--- src/rtl/b03_req_gen_pkg.sv ---
// Shared definitions for the request generator and the arbiter.
// User states, user-to-bit mapping and default wait limit.
package b03_req_gen_pkg;

    typedef enum logic [1:0] {
        IDLE       = 2'd0,
        WAIT_GRANT = 2'd1,
        USE        = 2'd2,
        RELEASE    = 2'd3
    } user_state_e;

    // User n sits on bit (4 - n) of every 4-bit user vector.
    localparam int U1 = 3;
    localparam int U2 = 2;
    localparam int U3 = 1;
    localparam int U4 = 0;

    localparam logic [3:0] G_U1 = 4'b1000;
    localparam logic [3:0] G_U2 = 4'b0100;
    localparam logic [3:0] G_U3 = 4'b0010;
    localparam logic [3:0] G_U4 = 4'b0001;

    localparam int TIMEOUT_DEF = 16;

    function automatic logic [2:0] ones4(input logic [3:0] v);
        return 3'(v[0]) + 3'(v[1]) + 3'(v[2]) + 3'(v[3]);
    endfunction

endpackage

--- src/rtl/b03_req_gen_if.sv ---
// Job/arbiter bundle of the request generator.
// master: the generator side; slave: job source plus arbiter.
interface b03_req_gen_if;

    logic [3:0] start;
    logic [3:0] len;
    logic [3:0] GRANT_I;
    logic       REQUEST1;
    logic       REQUEST2;
    logic       REQUEST3;
    logic       REQUEST4;
    logic [3:0] busy;
    logic [3:0] done;
    logic [3:0] timeout;
    logic       grant_err;
    logic [7:0] grant_cnt;

    modport master (
        input  start, len, GRANT_I,
        output REQUEST1, REQUEST2, REQUEST3, REQUEST4,
        output busy, done, timeout, grant_err, grant_cnt
    );

    modport slave (
        output start, len, GRANT_I,
        input  REQUEST1, REQUEST2, REQUEST3, REQUEST4,
        input  busy, done, timeout, grant_err, grant_cnt
    );

endinterface

--- src/rtl/b03_req_gen_user.sv ---
// One user: request, wait for a fresh grant, use, release.
// A grant already high on entry must drop before it is accepted.
module b03_user
    import b03_req_gen_pkg::*;
#(
    parameter int TIMEOUT = TIMEOUT_DEF
) (
    input  logic       clock,
    input  logic       reset,
    input  logic       start,
    input  logic [3:0] len,
    input  logic       grant,
    output logic       request,
    output logic       busy,
    output logic       done,
    output logic       timeout,
    output logic       accept
);

    localparam logic [7:0] WAIT_LAST = 8'(TIMEOUT - 1);

    user_state_e state_q, state_d;
    logic [3:0]  len_q, len_d;
    logic [3:0]  use_q, use_d;
    logic [7:0]  wait_q, wait_d;
    logic        armed_q, armed_d;
    logic        req_q;
    logic        done_q, done_d;
    logic        tmo_q, tmo_d;

    // Next state, counters and the grant-accept strobe.
    always_comb begin
        state_d = state_q;
        len_d   = len_q;
        use_d   = use_q;
        wait_d  = wait_q;
        armed_d = armed_q;
        done_d  = 1'b0;
        tmo_d   = 1'b0;
        accept  = 1'b0;
        unique case (state_q)
            IDLE: begin
                if (start) begin
                    state_d = WAIT_GRANT;
                    len_d   = (len == 4'd0) ? 4'd1 : len;
                    wait_d  = 8'd0;
                    armed_d = 1'b0;
                end
            end
            WAIT_GRANT: begin
                if (!grant) begin
                    armed_d = 1'b1;
                end
                if (armed_q && grant) begin
                    accept  = 1'b1;
                    state_d = USE;
                    use_d   = len_q;
                end else if (wait_q == WAIT_LAST) begin
                    state_d = RELEASE;
                    tmo_d   = 1'b1;
                end else begin
                    wait_d = wait_q + 8'd1;
                end
            end
            USE: begin
                if (use_q <= 4'd1) begin
                    state_d = RELEASE;
                    done_d  = 1'b1;
                end else begin
                    use_d = use_q - 4'd1;
                end
            end
            RELEASE: begin
                state_d = IDLE;
            end
            default: begin
                state_d = IDLE;
            end
        endcase
    end

    // State, latches and registered request/pulse outputs.
    always_ff @(posedge clock) begin
        if (reset) begin
            state_q <= IDLE;
            len_q   <= 4'd0;
            use_q   <= 4'd0;
            wait_q  <= 8'd0;
            armed_q <= 1'b0;
            req_q   <= 1'b0;
            done_q  <= 1'b0;
            tmo_q   <= 1'b0;
        end else begin
            state_q <= state_d;
            len_q   <= len_d;
            use_q   <= use_d;
            wait_q  <= wait_d;
            armed_q <= armed_d;
            req_q   <= (state_d == WAIT_GRANT) || (state_d == USE);
            done_q  <= done_d;
            tmo_q   <= tmo_d;
        end
    end

    assign request = req_q;
    assign busy    = (state_q != IDLE);
    assign done    = done_q;
    assign timeout = tmo_q;

endmodule

--- src/rtl/b03_req_gen.sv ---
// Four independent requesters toward a shared arbiter.
// Also tracks accepted grants and flags multi-hot grants.
module b03_req_gen
    import b03_req_gen_pkg::*;
#(
    parameter int TIMEOUT = TIMEOUT_DEF
) (
    input  logic          clock,
    input  logic          reset,
    b03_req_gen_if.master bus
);

    logic [3:0] req;
    logic [3:0] busy;
    logic [3:0] done;
    logic [3:0] tmo;
    logic [3:0] acc;
    logic [7:0] cnt_q;
    logic       err_q;
    logic [8:0] cnt_sum;

    for (genvar i = 0; i < 4; i++) begin : g_user
        b03_user #(
            .TIMEOUT (TIMEOUT)
        ) u_user (
            .clock   (clock),
            .reset   (reset),
            .start   (bus.start[i]),
            .len     (bus.len),
            .grant   (bus.GRANT_I[i]),
            .request (req[i]),
            .busy    (busy[i]),
            .done    (done[i]),
            .timeout (tmo[i]),
            .accept  (acc[i])
        );
    end

    // Several users may accept in the same cycle.
    always_comb begin
        cnt_sum = {1'b0, cnt_q} + 9'(ones4(acc));
    end

    // Saturating grant counter and sticky multi-hot flag.
    always_ff @(posedge clock) begin
        if (reset) begin
            cnt_q <= 8'd0;
            err_q <= 1'b0;
        end else begin
            cnt_q <= (cnt_sum > 9'd255) ? 8'd255 : cnt_sum[7:0];
            if (ones4(bus.GRANT_I) > 3'd1) begin
                err_q <= 1'b1;
            end
        end
    end

    assign bus.REQUEST1  = req[U1];
    assign bus.REQUEST2  = req[U2];
    assign bus.REQUEST3  = req[U3];
    assign bus.REQUEST4  = req[U4];
    assign bus.busy      = busy;
    assign bus.done      = done;
    assign bus.timeout   = tmo;
    assign bus.grant_err = err_q;
    assign bus.grant_cnt = cnt_q;

endmodule

--- src/flat_wrapper.sv ---
// flat-port wrapper written by rule: the top's interface ports become plain ports
module b03_req_gen_flat import b03_req_gen_pkg::*;
#(
    parameter int TIMEOUT = TIMEOUT_DEF
)
  (clock, reset, bus_start, bus_len, bus_GRANT_I, bus_REQUEST1, bus_REQUEST2, bus_REQUEST3, bus_REQUEST4, bus_busy, bus_done, bus_timeout, bus_grant_err, bus_grant_cnt);
  b03_req_gen_if bus_i ();
  input  logic clock;
  input  logic reset;
  input wire logic [$bits(bus_i.start)-1:0] bus_start;
  input wire logic [$bits(bus_i.len)-1:0] bus_len;
  input wire logic [$bits(bus_i.GRANT_I)-1:0] bus_GRANT_I;
  output wire logic [$bits(bus_i.REQUEST1)-1:0] bus_REQUEST1;
  output wire logic [$bits(bus_i.REQUEST2)-1:0] bus_REQUEST2;
  output wire logic [$bits(bus_i.REQUEST3)-1:0] bus_REQUEST3;
  output wire logic [$bits(bus_i.REQUEST4)-1:0] bus_REQUEST4;
  output wire logic [$bits(bus_i.busy)-1:0] bus_busy;
  output wire logic [$bits(bus_i.done)-1:0] bus_done;
  output wire logic [$bits(bus_i.timeout)-1:0] bus_timeout;
  output wire logic [$bits(bus_i.grant_err)-1:0] bus_grant_err;
  output wire logic [$bits(bus_i.grant_cnt)-1:0] bus_grant_cnt;
  assign bus_i.start = bus_start;
  assign bus_i.len = bus_len;
  assign bus_i.GRANT_I = bus_GRANT_I;
  assign bus_REQUEST1 = bus_i.REQUEST1;
  assign bus_REQUEST2 = bus_i.REQUEST2;
  assign bus_REQUEST3 = bus_i.REQUEST3;
  assign bus_REQUEST4 = bus_i.REQUEST4;
  assign bus_busy = bus_i.busy;
  assign bus_done = bus_i.done;
  assign bus_timeout = bus_i.timeout;
  assign bus_grant_err = bus_i.grant_err;
  assign bus_grant_cnt = bus_i.grant_cnt;
  b03_req_gen #(.TIMEOUT(TIMEOUT)) u_core (.clock(clock), .reset(reset), .bus(bus_i));
endmodule
--- config.mk ---
export PLATFORM = asap7
export DESIGN_NAME = b03_req_gen_flat
export DESIGN_NICKNAME = d
export VERILOG_FILES = /design/src/rtl/b03_req_gen_pkg.sv /design/src/rtl/b03_req_gen_if.sv /design/src/rtl/b03_req_gen_user.sv /design/src/rtl/b03_req_gen.sv /design/src/flat_wrapper.sv
export SDC_FILE = /design/constraint.sdc
export NUM_CORES = 1
export LEC_CHECK = 0
export BUFFER_PORTS_ARGS = -buffer_cell BUFx2_ASAP7_75t_R
export CAP_MARGIN = 15
export CORE_UTILIZATION = 61
export CORNER = BC
export CTS_CLUSTER_SIZE = 40
export DETAILED_ROUTE_END_ITERATION = 10
export GPL_ROUTABILITY_DRIVEN = 0
export PLACE_DENSITY = 0.85
export SKIP_CTS_REPAIR_TIMING = 1
export SLEW_MARGIN = 15
export SYNTH_ARGS = -nofsm -noshare
export SYNTH_HDL_FRONTEND = slang
export SYNTH_SLANG_ARGS = --single-unit
--- constraint.sdc ---
# times in ps, capacitances in fF
create_clock -name clock -period 370 [get_ports clock]
set_clock_uncertainty 10 [all_clocks]
set_input_delay 18.5 -clock clock [delete_from_list [all_inputs] [get_ports clock]]
set_output_delay 18.5 -clock clock [all_outputs]
set_load 10 [all_outputs]
--- asap7_excerpts/config.mk ---
# From asap7/config.mk (excerpt)
# A value set with ?= is a default, which the design's own settings replace.
export DONT_USE_CELLS          = *x1p*_ASAP7* *xp*_ASAP7*
export DONT_USE_CELLS          += SDF* ICG*
export IO_PLACER_H             ?= M4
export IO_PLACER_V             ?= M5
export MIN_ROUTING_LAYER       ?= M2
export MIN_CLK_ROUTING_LAYER   ?= M4
export MAX_ROUTING_LAYER       ?= M7
--- asap7_excerpts/tech.lef ---
# From asap7/lef/asap7_tech_1x_201209.lef (excerpt)
LAYER M1
  TYPE ROUTING ;
  DIRECTION VERTICAL ;
  PITCH 0.036 ;
  WIDTH 0.018 ;
END M1
LAYER M2
  TYPE ROUTING ;
  DIRECTION HORIZONTAL ;
  WIDTH 0.018 ;
  PITCH 0.045 0.036 ;
END M2
LAYER M3
  TYPE ROUTING ;
  DIRECTION VERTICAL ;
  PITCH 0.036 ;
  WIDTH 0.018 ;
END M3
LAYER M4
  TYPE ROUTING ;
  DIRECTION HORIZONTAL ;
  PITCH 0.048 ;
  WIDTH 0.024 ;
END M4
LAYER M5
  TYPE ROUTING ;
  DIRECTION VERTICAL ;
  PITCH 0.048 ;
  WIDTH 0.024 ;
END M5
LAYER M6
  TYPE ROUTING ;
  DIRECTION HORIZONTAL ;
  PITCH 0.064 ;
  WIDTH 0.032 ;
END M6
LAYER M7
  TYPE ROUTING ;
  DIRECTION VERTICAL ;
  PITCH 0.064 ;
  WIDTH 0.032 ;
  TYPE ROUTING ;
  DIRECTION VERTICAL ;
END M7
# From asap7/lef/asap7sc7p5t_28_R_1x_220121a.lef (excerpt)
SITE asap7sc7p5t
  CLASS CORE ;
  SIZE 0.054 BY 0.270 ;
END asap7sc7p5t
--- asap7_excerpts/setRC.tcl ---
# From asap7/setRC.tcl (excerpt)
# kohm/um and fF/um, for estimates until the routed wires are extracted.
set_layer_rc -layer M2 -resistance 4.62311E-02 -capacitance 1.84542E-01
set_layer_rc -layer M3 -resistance 3.63251E-02 -capacitance 1.53955E-01
set_layer_rc -layer M4 -resistance 2.03083E-02 -capacitance 1.89434E-01
set_layer_rc -layer M5 -resistance 1.93005E-02 -capacitance 1.71593E-01
set_layer_rc -layer M6 -resistance 1.18619E-02 -capacitance 1.76146E-01
set_layer_rc -layer M7 -resistance 1.25311E-02 -capacitance 1.47030E-01
set_wire_rc -signal -resistance 3.23151E-02 -capacitance 1.73323E-01
set_wire_rc -clock -resistance 5.13971E-02 -capacitance 1.44549E-01
--- asap7_excerpts/cells.lib ---
/* Parts of the Liberty data used for synthesis and timing (excerpt, values as in the source). It
   holds, for a selection of cell families, the type with the most total area after synthesis of the
   first run. Some cells of the worst setup path after layout of the first run are included. Some of
   that path's arcs have their delay table, in full. Of an arc's conditions, only those that set its
   delay on the path are kept. Further tables are examples, with their first few index points only.
   All files have the units and conditions of the first. Other cells, attributes and tables are
   omitted. */
/* asap7/lib/NLDM/asap7sc7p5t_INVBUF_RVT_FF_nldm_220122.lib.gz */
library (asap7sc7p5t_INVBUF_RVT_FF_nldm_211120) {
  delay_model : table_lookup;
  capacitive_load_unit (1,ff);
  leakage_power_unit : "1pW";
  time_unit : "1ps";
  voltage_unit : "1V";
  input_threshold_pct_fall : 50;
  input_threshold_pct_rise : 50;
  nom_temperature : 0;
  nom_voltage : 0.77;
  output_threshold_pct_fall : 50;
  output_threshold_pct_rise : 50;
  slew_lower_threshold_pct_fall : 10;
  slew_lower_threshold_pct_rise : 10;
  slew_upper_threshold_pct_fall : 90;
  slew_upper_threshold_pct_rise : 90;
  operating_conditions (PVT_0P77V_0C) {
    process : 1;
    temperature : 0;
    voltage : 0.77;
  }
  cell (INVx1_ASAP7_75t_R) {
    area : 0.04374;
    leakage_power () {
      value : 32.6162;
    }
    pin (Y) {
      direction : output;
      function : "!A";
    }
    pin (A) {
      direction : input;
      capacitance : 0.683716;
    }
  }
}
/* asap7/lib/NLDM/asap7sc7p5t_SIMPLE_RVT_FF_nldm_211120.lib.gz */
library (asap7sc7p5t_SIMPLE_RVT_FF_nldm_250407) {
  lu_table_template (delay_template_7x7) {
    variable_1 : input_net_transition;
    variable_2 : total_output_net_capacitance;
  }
  cell (AND2x2_ASAP7_75t_R) {
    area : 0.08748;
    cell_leakage_power : 91.3895;
    leakage_power () {
      value : 91.3895;
    }
    pin (Y) {
      direction : output;
      function : "(A * B)";
    }
    pin (A) {
      direction : input;
      capacitance : 0.565527;
    }
    pin (B) {
      direction : input;
      capacitance : 0.577011;
    }
  }
  cell (FAx1_ASAP7_75t_R) {
    area : 0.20412;
    pin (CON) {
      direction : output;
      function : "(!A * !B) + (!A * !CI) + (!B * !CI)";
      timing () {
        related_pin : "B";
        timing_sense : negative_unate;
        timing_type : combinational;
        when : "(!A * CI)";
        cell_rise (delay_template_7x7) {
          index_1 ("5, 10, 20, 40, 80, 160, 320");
          index_2 ("0.72, 1.44, 2.88, 5.76, 11.52, 23.04, 46.08");
          values ( \
            "14.9759, 18.8182, 26.2972, 41.0202, 70.279, 128.663, 245.347", \
            "16.3148, 20.2073, 27.7432, 42.5337, 71.8352, 130.242, 246.927", \
            "19.2649, 23.1567, 30.7468, 45.6211, 74.9843, 133.427, 250.156", \
            "24.4961, 29.095, 36.9912, 51.918, 81.3386, 139.82, 256.619", \
            "31.6941, 37.6216, 47.7828, 64.6741, 94.174, 152.795, 269.568", \
            "41.9526, 49.5705, 62.6041, 84.5851, 119.745, 178.89, 295.66", \
            "57.4258, 66.7997, 83.5005, 111.883, 157.553, 229.452, 348.176" \
          );
        }
      }
    }
    pin (SN) {
      direction : output;
      function : "(A * B * !CI) + (A * !B * CI) + (!A * B * CI) + (!A * !B * !CI)";
    }
    pin (A) {
      direction : input;
      capacitance : 2.04328;
    }
    pin (B) {
      direction : input;
      capacitance : 2.24198;
    }
    pin (CI) {
      direction : input;
      capacitance : 1.65129;
    }
  }
  cell (NAND2x1_ASAP7_75t_R) {
    area : 0.08748;
    cell_leakage_power : 73.0228;
    leakage_power () {
      value : 73.0228;
    }
    pin (Y) {
      direction : output;
      function : "(!A) + (!B)";
    }
    pin (A) {
      direction : input;
      capacitance : 1.07898;
    }
    pin (B) {
      direction : input;
      capacitance : 1.08055;
    }
  }
  cell (XOR2x2_ASAP7_75t_R) {
    area : 0.16038;
    pin (Y) {
      direction : output;
      function : "(A * !B) + (!A * B)";
      timing () {
        related_pin : "B";
        timing_sense : non_unate;
        timing_type : combinational;
        cell_rise (delay_template_7x7) {
          index_1 ("5, 10, 20, 40, 80, 160, 320");
          index_2 ("1.44, 2.88, 5.76, 11.52, 23.04, 46.08, 92.16");
          values ( \
            "23.7563, 26.3745, 30.8549, 38.8895, 54.2573, 84.6917, 145.422", \
            "25.3921, 28.0178, 32.4869, 40.5247, 55.8974, 86.3347, 147.082", \
            "28.3523, 30.9757, 35.4471, 43.4804, 58.8523, 89.293, 150.045", \
            "32.7811, 35.3928, 39.8584, 47.8967, 63.2699, 93.7107, 154.458", \
            "39.2371, 41.8523, 46.3264, 54.3679, 69.7531, 100.177, 160.907", \
            "48.7828, 51.403, 55.8866, 63.9474, 79.327, 109.777, 170.522", \
            "63.5591, 66.2051, 70.6985, 78.7952, 94.2042, 124.651, 185.44" \
          );
        }
      }
    }
    pin (A) {
      direction : input;
      capacitance : 0.995826;
    }
    pin (B) {
      direction : input;
      capacitance : 1.08174;
    }
  }
}
/* asap7/lib/NLDM/asap7sc7p5t_SEQ_RVT_FF_nldm_220123.lib */
library (asap7sc7p5t_SEQ_RVT_FF_nldm_220123) {
  power_lut_template (passive_power_template_7x1) {
    variable_1 : input_transition_time;
  }
  cell (DFFHQNx1_ASAP7_75t_R) {
    area : 0.2916;
    leakage_power () {
      value : 150.698;
    }
    pin (QN) {
      direction : output;
      function : "IQN";
    }
    pin (CLK) {
      direction : input;
      capacitance : 0.52201;
      internal_power () {
        when : "(!D * !QN)";
        fall_power (passive_power_template_7x1) {
          index_1 ("5, 10, 20");
          values ( \
            "0.729938, 0.724046, 0.718802" \
          );
        }
      }
    }
    pin (D) {
      direction : input;
      capacitance : 0.62135;
    }
    ff (IQN,IQNN) {
      clocked_on : "CLK";
      next_state : "!D";
    }
  }
}
; ---- Use of the excerpt's cells after synthesis of the first run
[synth_cells_by_type]
columns = cell_type, count, total_area_um2
row1 = DFFHQNx1, 97, 28.285
row2 = AND2x2, 47, 4.112
row3 = INVx1, 90, 3.937
row4 = NAND2x1, 45, 3.937
row5 = FAx1, 2, 0.408
row6 = XOR2x2, 1, 0.160
row7 = other types (31), 301, 32.368
row8 = total, 583, 73.206

; ---- Worst setup path after layout of the first run, arc by arc
; Extracted parasitics: loads include the wires, and delays are computed at the effective capacitance, not at the whole load.
[layout_launch]
path_kind = flip-flop to flip-flop
launch_clk_at_ps = 48.1
[layout_arcs]
columns = cell_type, pins, edge_in_out, wire_delay_in_ps, in_slew_ps, load_fF, arc_delay_ps, out_arrival_ps
row1 = DFFHQNx1, CLK -> QN, rise -> fall, 0.0, 19.5, 2.83, 45.4, 93.5
row2 = INVx1, A -> Y, fall -> rise, 0.2, 24.8, 1.38, 12.2, 105.8
row3 = AND4x1, C -> Y, rise -> rise, 0.1, 14.6, 5.10, 36.5, 142.3
row4 = XNOR2x2, A -> Y, rise -> fall, 0.9, 37.2, 2.46, 32.7, 175.9
row5 = FAx1, B -> CON, fall -> rise, 0.2, 11.7, 4.97, 38.9, 215.1
row6 = FAx1, CON -> SN, rise -> fall, 0.0, 73.8, 4.04, 35.0, 250.1
row7 = AND2x2, B -> Y, fall -> fall, 0.5, 83.3, 2.46, 32.5, 283.0
row8 = FAx1, CI -> CON, fall -> rise, 0.3, 12.2, 4.29, 34.3, 317.6
row9 = XOR2x2, B -> Y, rise -> rise, 0.4, 64.6, 1.12, 36.1, 354.1
row10 = XNOR2x2, B -> Y, rise -> rise, 0.1, 8.8, 0.76, 20.3, 374.5
row11 = OA21x2, A2 -> Y, rise -> rise, 0.1, 7.2, 0.89, 14.9, 389.4
[layout_path_end]
arrival_time_ps = 389.5
t_required_ps = 401.8
path_slack_ps = 12.3

==> results of run 1 <==
## cells in the mapped netlist (2+ instances only)
| cell | n |
|---|---|
| AND2x2 | 47 |
| AND3x1 | 33 |
| AND4x1 | 8 |
| AND4x2 | 4 |
| AND5x1 | 3 |
| AO21x1 | 27 |
| AO221x1 | 4 |
| AO32x1 | 9 |
| AOI211x1 | 7 |
| AOI21x1 | 18 |
| BUFx2 | 28 |
| BUFx3 | 2 |
| BUFx6f | 3 |
| DFFHQNx1 | 97 |
| FAx1 | 2 |
| INVx1 | 90 |
| MAJx2 | 2 |
| NAND2x1 | 45 |
| NAND3x1 | 2 |
| NOR2x1 | 16 |
| NOR3x1 | 2 |
| OA211x2 | 27 |
| OA21x2 | 24 |
| OAI21x1 | 8 |
| OAI22x1 | 3 |
| OR2x2 | 7 |
| OR3x1 | 22 |
| OR4x1 | 9 |
| OR5x1 | 5 |
| XNOR2x2 | 22 |
## layer usage
metal  GRT usage [%]  up-vias
M7                 0        -
M2             19.59     2665
M3             18.91      256
M6                 0        0
M4             2.154       39
M1                 -     2032
M5             3.312        0
## placed cells by master (no fill, tap or decap), types with 3 or more instances in the layout
cell type,instances
AO221x1,4
XNOR2x2,22
OR3x1,22
NAND2x1,45
NOR2x1,16
OA211x2,27
AND4x2,4
AO21x1,27
AOI21x1,18
AOI211x1,7
AND4x1,8
INVx1,90
OR5x1,5
OA21x2,24
OR4x1,9
AND2x2,47
BUFx2,54
AND5x1,3
AO32x1,9
OR2x2,7
AND3x1,33
DFFHQNx1,97
BUFx3,9
OAI22x1,3
BUFx4,9
OAI21x1,8
## path summary, 6_finish.rpt
kind / cells past startpoint / from / endpoint / slack [ps]
setup / recovery: 9 / u_core.g_user[1].u_user.armed_q / u_core.bus.grant_cnt[2] / 12
hold / removal: 2 / reset / u_core.g_user[1].u_user.request / 0.7
setup reg to reg: 9 / u_core.g_user[1].u_user.armed_q / u_core.bus.grant_cnt[2] / 12
hold reg to reg: 1 / u_core.g_user[1].u_user.wait_q[3] / u_core.g_user[1].u_user.wait_q[3] / 31
## sequential cells by signal (all words and copies together), names as in the netlist
name and cells:
u_core.g_user.u_user.state_q 8, u_core.g_user.u_user.use_q 16, u_core.g_user.u_user.armed_q 4, u_core.g_user.u_user.timeout 4, u_core.g_user.u_user.wait_q 32, u_core.bus.grant_cnt 8
u_core.bus.grant_err 1, u_core.g_user.u_user.done 4, u_core.g_user.u_user.request 4, u_core.g_user.u_user.len_q 16
## power by group
group	internal [mW]	total [mW]	switching (mW)
combinational	0.0512	0.120	0.0684
clock	0.0955	0.224	0.128
sequential	0.411	0.422	0.0115
## cell type report
type	instances	share of cell area (%)
multi-input cells	363	48.45
repair buffers	62	5.879
well taps	80	2.949
inverters	90	4.976
clock buffers	13	1.843
flip-flops and latches	97	35.75
clock inverters	1	0.1474
## per-stage QoR
| step | power (mW) | utilization (%) | cell area (um2) |
|---|---|---|---|
| global route | 0.7857 | 67.15 | 79.11 |
| CTS | 0.7643 | 66.23 | 78.02 |
| floorplan | 0.5389 | - | 73.21 |
| detailed placement | 0.5539 | 64.89 | 76.44 |
| finish | 0.7658 | 67.15 | 79.11 |
| global placement | 0.5521 | 64.89 | 76.44 |
## cell families (layout without fill, tap and decap cells)
family | after synthesis | after routing | share of synthesized area (%)
buffers and inverters | 123 | 166 | 9.002
adder cells (fa/ha/maj) | 4 | 4 | 0.9162
flip-flops | 97 | 97 | 38.64
AO/OA/AOI/OAI | 131 | 131 | 20.59
XOR/XNOR | 23 | 23 | 5.039
AND/OR/NAND/NOR | 205 | 205 | 25.81
## worst reg2reg max path, delay by kind of cell (launching register included)
kind | cells | stage delay, ps
adders and majority gates | 2 | 109
xor gates and xnor gates | 3 | 91
and+or+nand+nor | 2 | 70
DFF | 1 | 45
AOI/OAI and AO/OA | 1 | 15
buffers and inverters | 1 | 12
==> reports/qor.yml, run 1 <==
finish:
  syn_to_final_growth_pct: 8.066
  num_antenna_cells: 0
  seq_area_um2: 28.29
  fill_cells: 618
  layout.nets: 639
  drive_gt1_share_pct: 34.19
  fin_cells: 706
  multi_input_area_um2: 38.33
route:
  top_layer: "M5"
  vias_per_cell: 7.071
  detail_route.first_pass.iterations: 4
  antenna_left: 0
  vias: 4992
  routedLengthm2_um: 455
  wl_m4_um: 96
  drc_errors: 0
  initialDrtViolationCount: 128
  m3WireLength_um: 616
  routed_wl_um: 1205
  wl_per_cell_um: 1.707
logic_synthesis:
  synth-async-reset-ratio_pct: 0
  yosys-top-cells-area: "DFFHQNx1 39%, AND2x2 5.6%, INVx1 5.4%"
  synth_top_area_share_pct: 38.64
  synth.largest_area_cell: "DFFHQNx1"
  netlist_area_um2: 73.21
  yosysWarnings: 1
  synth_area_per_cell_um2: 0.1256
  seq_area_frac_synth_pct: 38.64
  syn_nets: 599
  netlist-cell-type-count: 37
  synth_flop_cell: "DFFHQNx1"
  netlist_instances: 583
  synth-seq-cells: 97
sta:
  timing.final.ws_setup_ps: 12.31
  rsz0062_at_grt: "false"
  post-route-period-util_pct: 96.67
  drv_slew: 0
  maxSlewHeadroom_pct: 65.22
  min_period_ps: 357.7
  finalSetupViolCount: 0
  tightest_slew_ps: 111.3
  setup_tns_ps: 0
  max_freq_mhz: 2796
  whs_ps: 0.7079
  final_hold_viol_count: 0
global_routing:
  grt_pass1_wl_um: 2010
  grt_usage_pct: 9.019
  grt_pass1_vias: 4662
  grt-ovfl-total: 0
  grt_max_degree: 39
power:
  irDropWorstVdd_mv: 4.093
  powerDensity_nw_per_um2: 9680
  cellLeakagePower_nw: 49.86
run:
  drv_cap: 0
clock_network:
  clk_pin_slew_ps: 20
  cts_tree: "built"
  cts_buffer_depth: 2
  ctsHtreeMaxLevel: 3
  insertion_delay_ps: 49
  clkSinkCount: 97
  cts_buffers: 9
  cts_root_buf: "BUFx4"
worst_hold_path:
  hp-class: "input port to register"
placement:
  place_ws_ps: 12.49
  io_buffers: 38
  dp.cells: 677
  dpl.hpwl_um: 885.2
floorplanning:
  die_x_um: 12.95
  io_pins: 39
  die_h_um: 12.95
  design.core.area_um2: 117.8
  initial_utilization_pct: 62.14
  std_cell_rows: 40
  die_area_um2: 167.8
critical_path:
  slowest_delay_ps: 74
  worstPathMaxFanout: 5
  critPathTopFamily: "adder cells"
  setup.worst_path.end_class: "register"
  path_class: "register to register"
  worstPathCellList: "INVx1, AND4x1, XNOR2x2, FAx1, AND2x2, FAx1, XOR2x2, XNOR2x2, OA21x2"
  cp_slowest_cell: "FAx1"
  arrival_ps: 390
  cp.required_ps: 402
  cp-start-kind: "register"
  crit_buf_inv: 1
outcome:
  status: "completed"
(Power assumes the default switching activity.)
==> run 2: changes to the inputs <==
--- a/config.mk
+++ b/config.mk
@@ -5,8 +5,9 @@
 export SDC_FILE = /design/constraint.sdc
 export NUM_CORES = 1
 export LEC_CHECK = 0
-export BUFFER_PORTS_ARGS = -buffer_cell BUFx2_ASAP7_75t_R
+export BUFFER_PORTS_ARGS = -buffer_cell BUFx4_ASAP7_75t_R
 export CAP_MARGIN = 15
+export CORE_MARGIN = 1.2
 export CORE_UTILIZATION = 61
 export CORNER = BC
 export CTS_CLUSTER_SIZE = 40
==> reports/qor.yml, run 2 (synthesis results as in run 1) <==
floorplanning:
  die_x_um: 13.35
  die_area_um2: 178.3
  initial_utilization_pct: 62.14
  design.core.area_um2: 117.8
  die_h_um: 13.35
  std_cell_rows: 40
  io_pins: 39
finish:
  num_antenna_cells: 0
  syn_to_final_growth_pct: 10.60
  largest_reg_flops: 32
  final_cell_mix: "97 x DFFHQNx1, 90 x INVx1, 47 x AND2x2, 47 x BUFx4, 45 x NAND2x1"
  seq_area_um2: 28.29
  layout.nets: 642
  finalCoreUtilization_pct: 68.73
  reg.largest.list: "u_core.g_user.u_user.wait_q (32), u_core.g_user.u_user.len_q (16), u_core.g_user.u_user.use_q (16)"
  fill_cells: 599
  drive_gt1_share_pct: 34.71
  multi_input_area_um2: 38.33
  largest_register: "u_core.g_user.u_user.wait_q"
  final_common_cell: "DFFHQNx1"
critical_path:
  setup.worst_path.end_class: "register"
  slowest_delay_ps: 70
  worstPathMaxFanout: 6
  cp-start-kind: "register"
  cp_slowest_cell: "FAx1"
  path_class: "register to register"
  worstPathCellList: "INVx1, AND4x1, XNOR2x2, FAx1, AND2x2, FAx1, XOR2x2, XNOR2x2, OA21x2"
  cp.required_ps: 402
  arrival_ps: 383
global_routing:
  grt_usage_pct: 8.563
  grt_pass1_vias: 4596
  grt-ovfl-total: 0
  grt_max_degree: 42
  grt_pass1_wl_um: 2043
sta:
  finalSetupViolCount: 0
  setup_tns_ps: 0
  post-route-period-util_pct: 94.80
  maxSlewHeadroom_pct: 71.59
  rsz0062_at_grt: "false"
  tightest_slew_ps: 90.92
  max_freq_mhz: 2851
  final_hold_viol_count: 0
  min_period_ps: 350.8
  drv_slew: 0
power:
  cellLeakagePower_nw: 51.77
  irDropWorstVdd_mv: 8.980
  powerDensity_nw_per_um2: 10040
route:
  wl_per_cell_um: 1.702
  drc_errors: 0
  wl_m4_um: 90
  initialDrtViolationCount: 115
  detail_route.first_pass.iterations: 3
  vias_per_cell: 6.885
  routedLengthm2_um: 484
  m3WireLength_um: 599
  vias: 4895
  antenna_left: 0
  routed_wl_um: 1210
clock_network:
  cts_buffer_depth: 2
  ctsHtreeMaxLevel: 3
  clkSinkCount: 97
  cts_root_buf: "BUFx4"
  insertion_delay_ps: 51
  clk_pin_slew_ps: 22
  cts_tree: "built"
  cts_buffers: 9
outcome:
  status: "completed"
placement:
  dpl.hpwl_um: 873.3
  io_buffers: 38
run:
  drv_cap: 0
worst_hold_path:
  hp-class: "input port to register"
run 2: changes by cell type in the layout (fill, tap and decap cells not counted):
cell and change:
BUFx4 +38, BUFx2 -33, BUFx3 -3, BUFx24 +1
BUFx6f +1, INVx3 +1, INVx5 +1, INVx6 -1
run 2: metal layers:
layer	GRT usage (%)	part of all wire, %	vias to the layer above
M1	-	-	2040
M2	18.97	40	2600
M3	17.09	50	223
M4	2.685	7.4	32
M5	3.061	3.0	0
M6	0	0	0
M7	0	0	-
run 2: worst paths after layout:
path,startpoint,endpoint,slack [ps],cells after the start
worst min-delay path,bus_start[1],u_core.g_user[1].u_user.state_q[0],5,3
worst max-delay path,u_core.g_user[0].u_user.state_q[0],u_core.bus.grant_cnt[2],19,9
worst max register to register,u_core.g_user[0].u_user.state_q[0],u_core.bus.grant_cnt[2],19,9
worst min register to register,u_core.g_user[1].u_user.wait_q[3],u_core.g_user[1].u_user.wait_q[3],31,1
run 2: power breakdown:
group          switching (mW)  total (mW)  internal (mW)
sequential             0.0119       0.423          0.411
clock                   0.135       0.267          0.132
combinational          0.0677       0.123         0.0556
run 2: worst max-delay path: cells and delay by family (launching register included):
family / cells / cell delay, ps
AND/OR/NAND/NOR: 2 / 59
XOR/XNOR: 3 / 86
AO/OA/AOI/OAI: 1 / 15
adder cells (fa/ha/maj): 2 / 105
flip-flops: 1 / 52
buffers and inverters: 1 / 15
run 2: stage by stage:
stage	hold slack, ps	setup slack (ps)	cells	power (mW)	instance area, um2
after global placement	30.33	26.57	675	0.5561	77.43
after detailed placement	30.27	19.05	675	0.5573	77.43
final	5.208	19.25	711	0.8131	80.96
after global routing	1.980	5.570	711	0.8332	80.96
after floorplan	9.462	12.52	583	0.5389	73.21
after CTS	-24.22	21.52	691	0.8116	79.50
run 2: area by class of cell:
type | instances | share of cell area (%)
clock inverter | 2 | 0.2161
tap | 80 | 2.881
multi-input combinational | 363 | 47.34
clock buffer | 14 | 2.341
sequential | 97 | 34.94
timing repair buffer | 65 | 7.419
inverter | 90 | 4.862
==> run 3: changes to the inputs <==
--- a/config.mk
+++ b/config.mk
@@ -8,13 +8,14 @@
 export BUFFER_PORTS_ARGS = -buffer_cell BUFx4_ASAP7_75t_R
 export CAP_MARGIN = 15
 export CORE_MARGIN = 1.2
-export CORE_UTILIZATION = 61
+export CORE_UTILIZATION = 43
 export CORNER = BC
 export CTS_CLUSTER_SIZE = 40
 export DETAILED_ROUTE_END_ITERATION = 10
 export GPL_ROUTABILITY_DRIVEN = 0
-export PLACE_DENSITY = 0.85
+export PLACE_DENSITY = 0.65
 export SKIP_CTS_REPAIR_TIMING = 1
+export SKIP_LAST_GASP = 1
 export SLEW_MARGIN = 15
 export SYNTH_ARGS = -nofsm -noshare
 export SYNTH_HDL_FRONTEND = slang
==> reports/qor.yml, run 3 (synthesis results as in run 1) <==
outcome:
  status: "completed"
clock_network:
  cts_buffer_depth: 2
  clk_pin_slew_ps: 20
  cts_tree: "built"
  insertion_delay_ps: 49
  cts_buffers: 9
  clkSinkCount: 97
  ctsHtreeMaxLevel: 3
  cts_root_buf: "BUFx4"
critical_path:
  path_class: "register to register"
  cp-start-kind: "register"
  ff2ff_path_depth: 8
  ff2ff_setup_slack_ps: 23
  cp.required_ps: 401
  worstPathMaxFanout: 7
  arrival_ps: 378
  setup.worst_path.end_class: "register"
sta:
  final_hold_viol_count: 0
  drv_slew: 0
  finalSetupViolCount: 0
  whs_ps: 1.840
  rsz0062_at_grt: "false"
  maxSlewHeadroom_pct: 73.37
  max_freq_mhz: 2882
  setup_tns_ps: 0
  min_period_ps: 346.9
  tightest_slew_ps: 85.23
  timing.final.ws_setup_ps: 23.06
  post-route-period-util_pct: 93.77
placement:
  io_buffers: 38
  dpl.hpwl_um: 927
  dp.cells: 690
  place_ws_ps: 22.02
  postPlaceCellArea_um2: 77.87
finish:
  fin_cells: 724
  num_antenna_cells: 0
  layout.nets: 641
  final_common_cell: "DFFHQNx1"
  drive_gt1_share_pct: 34.60
  largest_register: "u_core.g_user.u_user.wait_q"
  largest_reg_flops: 32
  stdcell_area_um2: 81.02
  syn_to_final_growth_pct: 10.68
  reg.largest.list: "u_core.g_user.u_user.wait_q (32), u_core.g_user.u_user.len_q (16), u_core.g_user.u_user.use_q (16)"
  final_cell_mix: "97 x DFFHQNx1, 90 x INVx1, 47 x AND2x2, 47 x BUFx4, 45 x NAND2x1"
route:
  vias_per_cell: 6.815
  initialDrtViolationCount: 113
  antenna_left: 0
  wl_per_cell_um: 1.772
  routed_wl_um: 1283
  vias: 4934
  detail_route.first_pass.iterations: 4
  drc_errors: 0
floorplanning:
  std_cell_rows: 47
  io_pins: 39
  design.core.area_um2: 164.5
  initial_utilization_pct: 44.51
  die_area_um2: 238.6
  die_h_um: 15.45
  die_x_um: 15.45
global_routing:
  grt-ovfl-total: 0
  grt_pass1_vias: 4606
  grt_pass1_wl_um: 2135
  grt_usage_pct: 6.674
  grt_max_degree: 27
worst_hold_path:
  hold_depth: 3
  hp-class: "input port to register"
power:
  irDropWorstVdd_mv: 2.480
  powerDensity_nw_per_um2: 9777
  cellLeakagePower_nw: 51.44
run:
  drv_cap: 0
==> run 3: worst paths after layout <==
kind	from	end
max	u_core.g_user[1].u_user.state_q[1]	u_core.bus.grant_cnt[2]
min	reset	u_core.g_user[2].u_user.wait_q[7]
max reg2reg	u_core.g_user[1].u_user.state_q[1]	u_core.bus.grant_cnt[2]
min reg2reg	u_core.g_user[1].u_user.wait_q[3]	u_core.g_user[1].u_user.wait_q[3]
==> run 3: cell type report <==
class	instances	area [um2]
flip-flops and latches	97	28.29
clock buffers	15	1.764
well taps	94	2.741
repair buffers	64	5.890
multi-input cells	363	38.33
clock inverters	1	0.07290
fillers	834	83.44
inverters	90	3.937
==> run 3: layer usage <==
metal  up-vias  global-route usage (%)  routed length [um]
M1        2038                       -                   -
M2        2659                   15.19                 538
M3         207                   13.20                 629
M4          30                   1.786                  84
M5           0                   2.214                  31
M6           0                       0                   0
M7           -                       0                   0
==> run 3: critical path, cell delays in order, from the launching register on <==
cell	delay, ps
DFFHQNx1	56
AND4x1	33
XNOR2x2	30
FAx1	71
AND2x2	32
FAx1	34
XOR2x2	36
XNOR2x2	20
OA21x2	14
==> run 3: metrics by stage <==
step	total power, mW	util, %
2_1_floorplan	0.5389	-
3_3_place_gp	0.5571	47.35
3_5_place_dp	0.5580	47.35
4_1_cts	0.7931	48.47
5_1_grt	0.8148	49.26
6_report	0.7922	49.26
==> run 3: where the power goes <==
group	switching, mW	internal [mW]	total, mW
logic	0.0684	0.0553	0.124
clock network	0.131	0.116	0.246
registers	0.0114	0.411	0.422
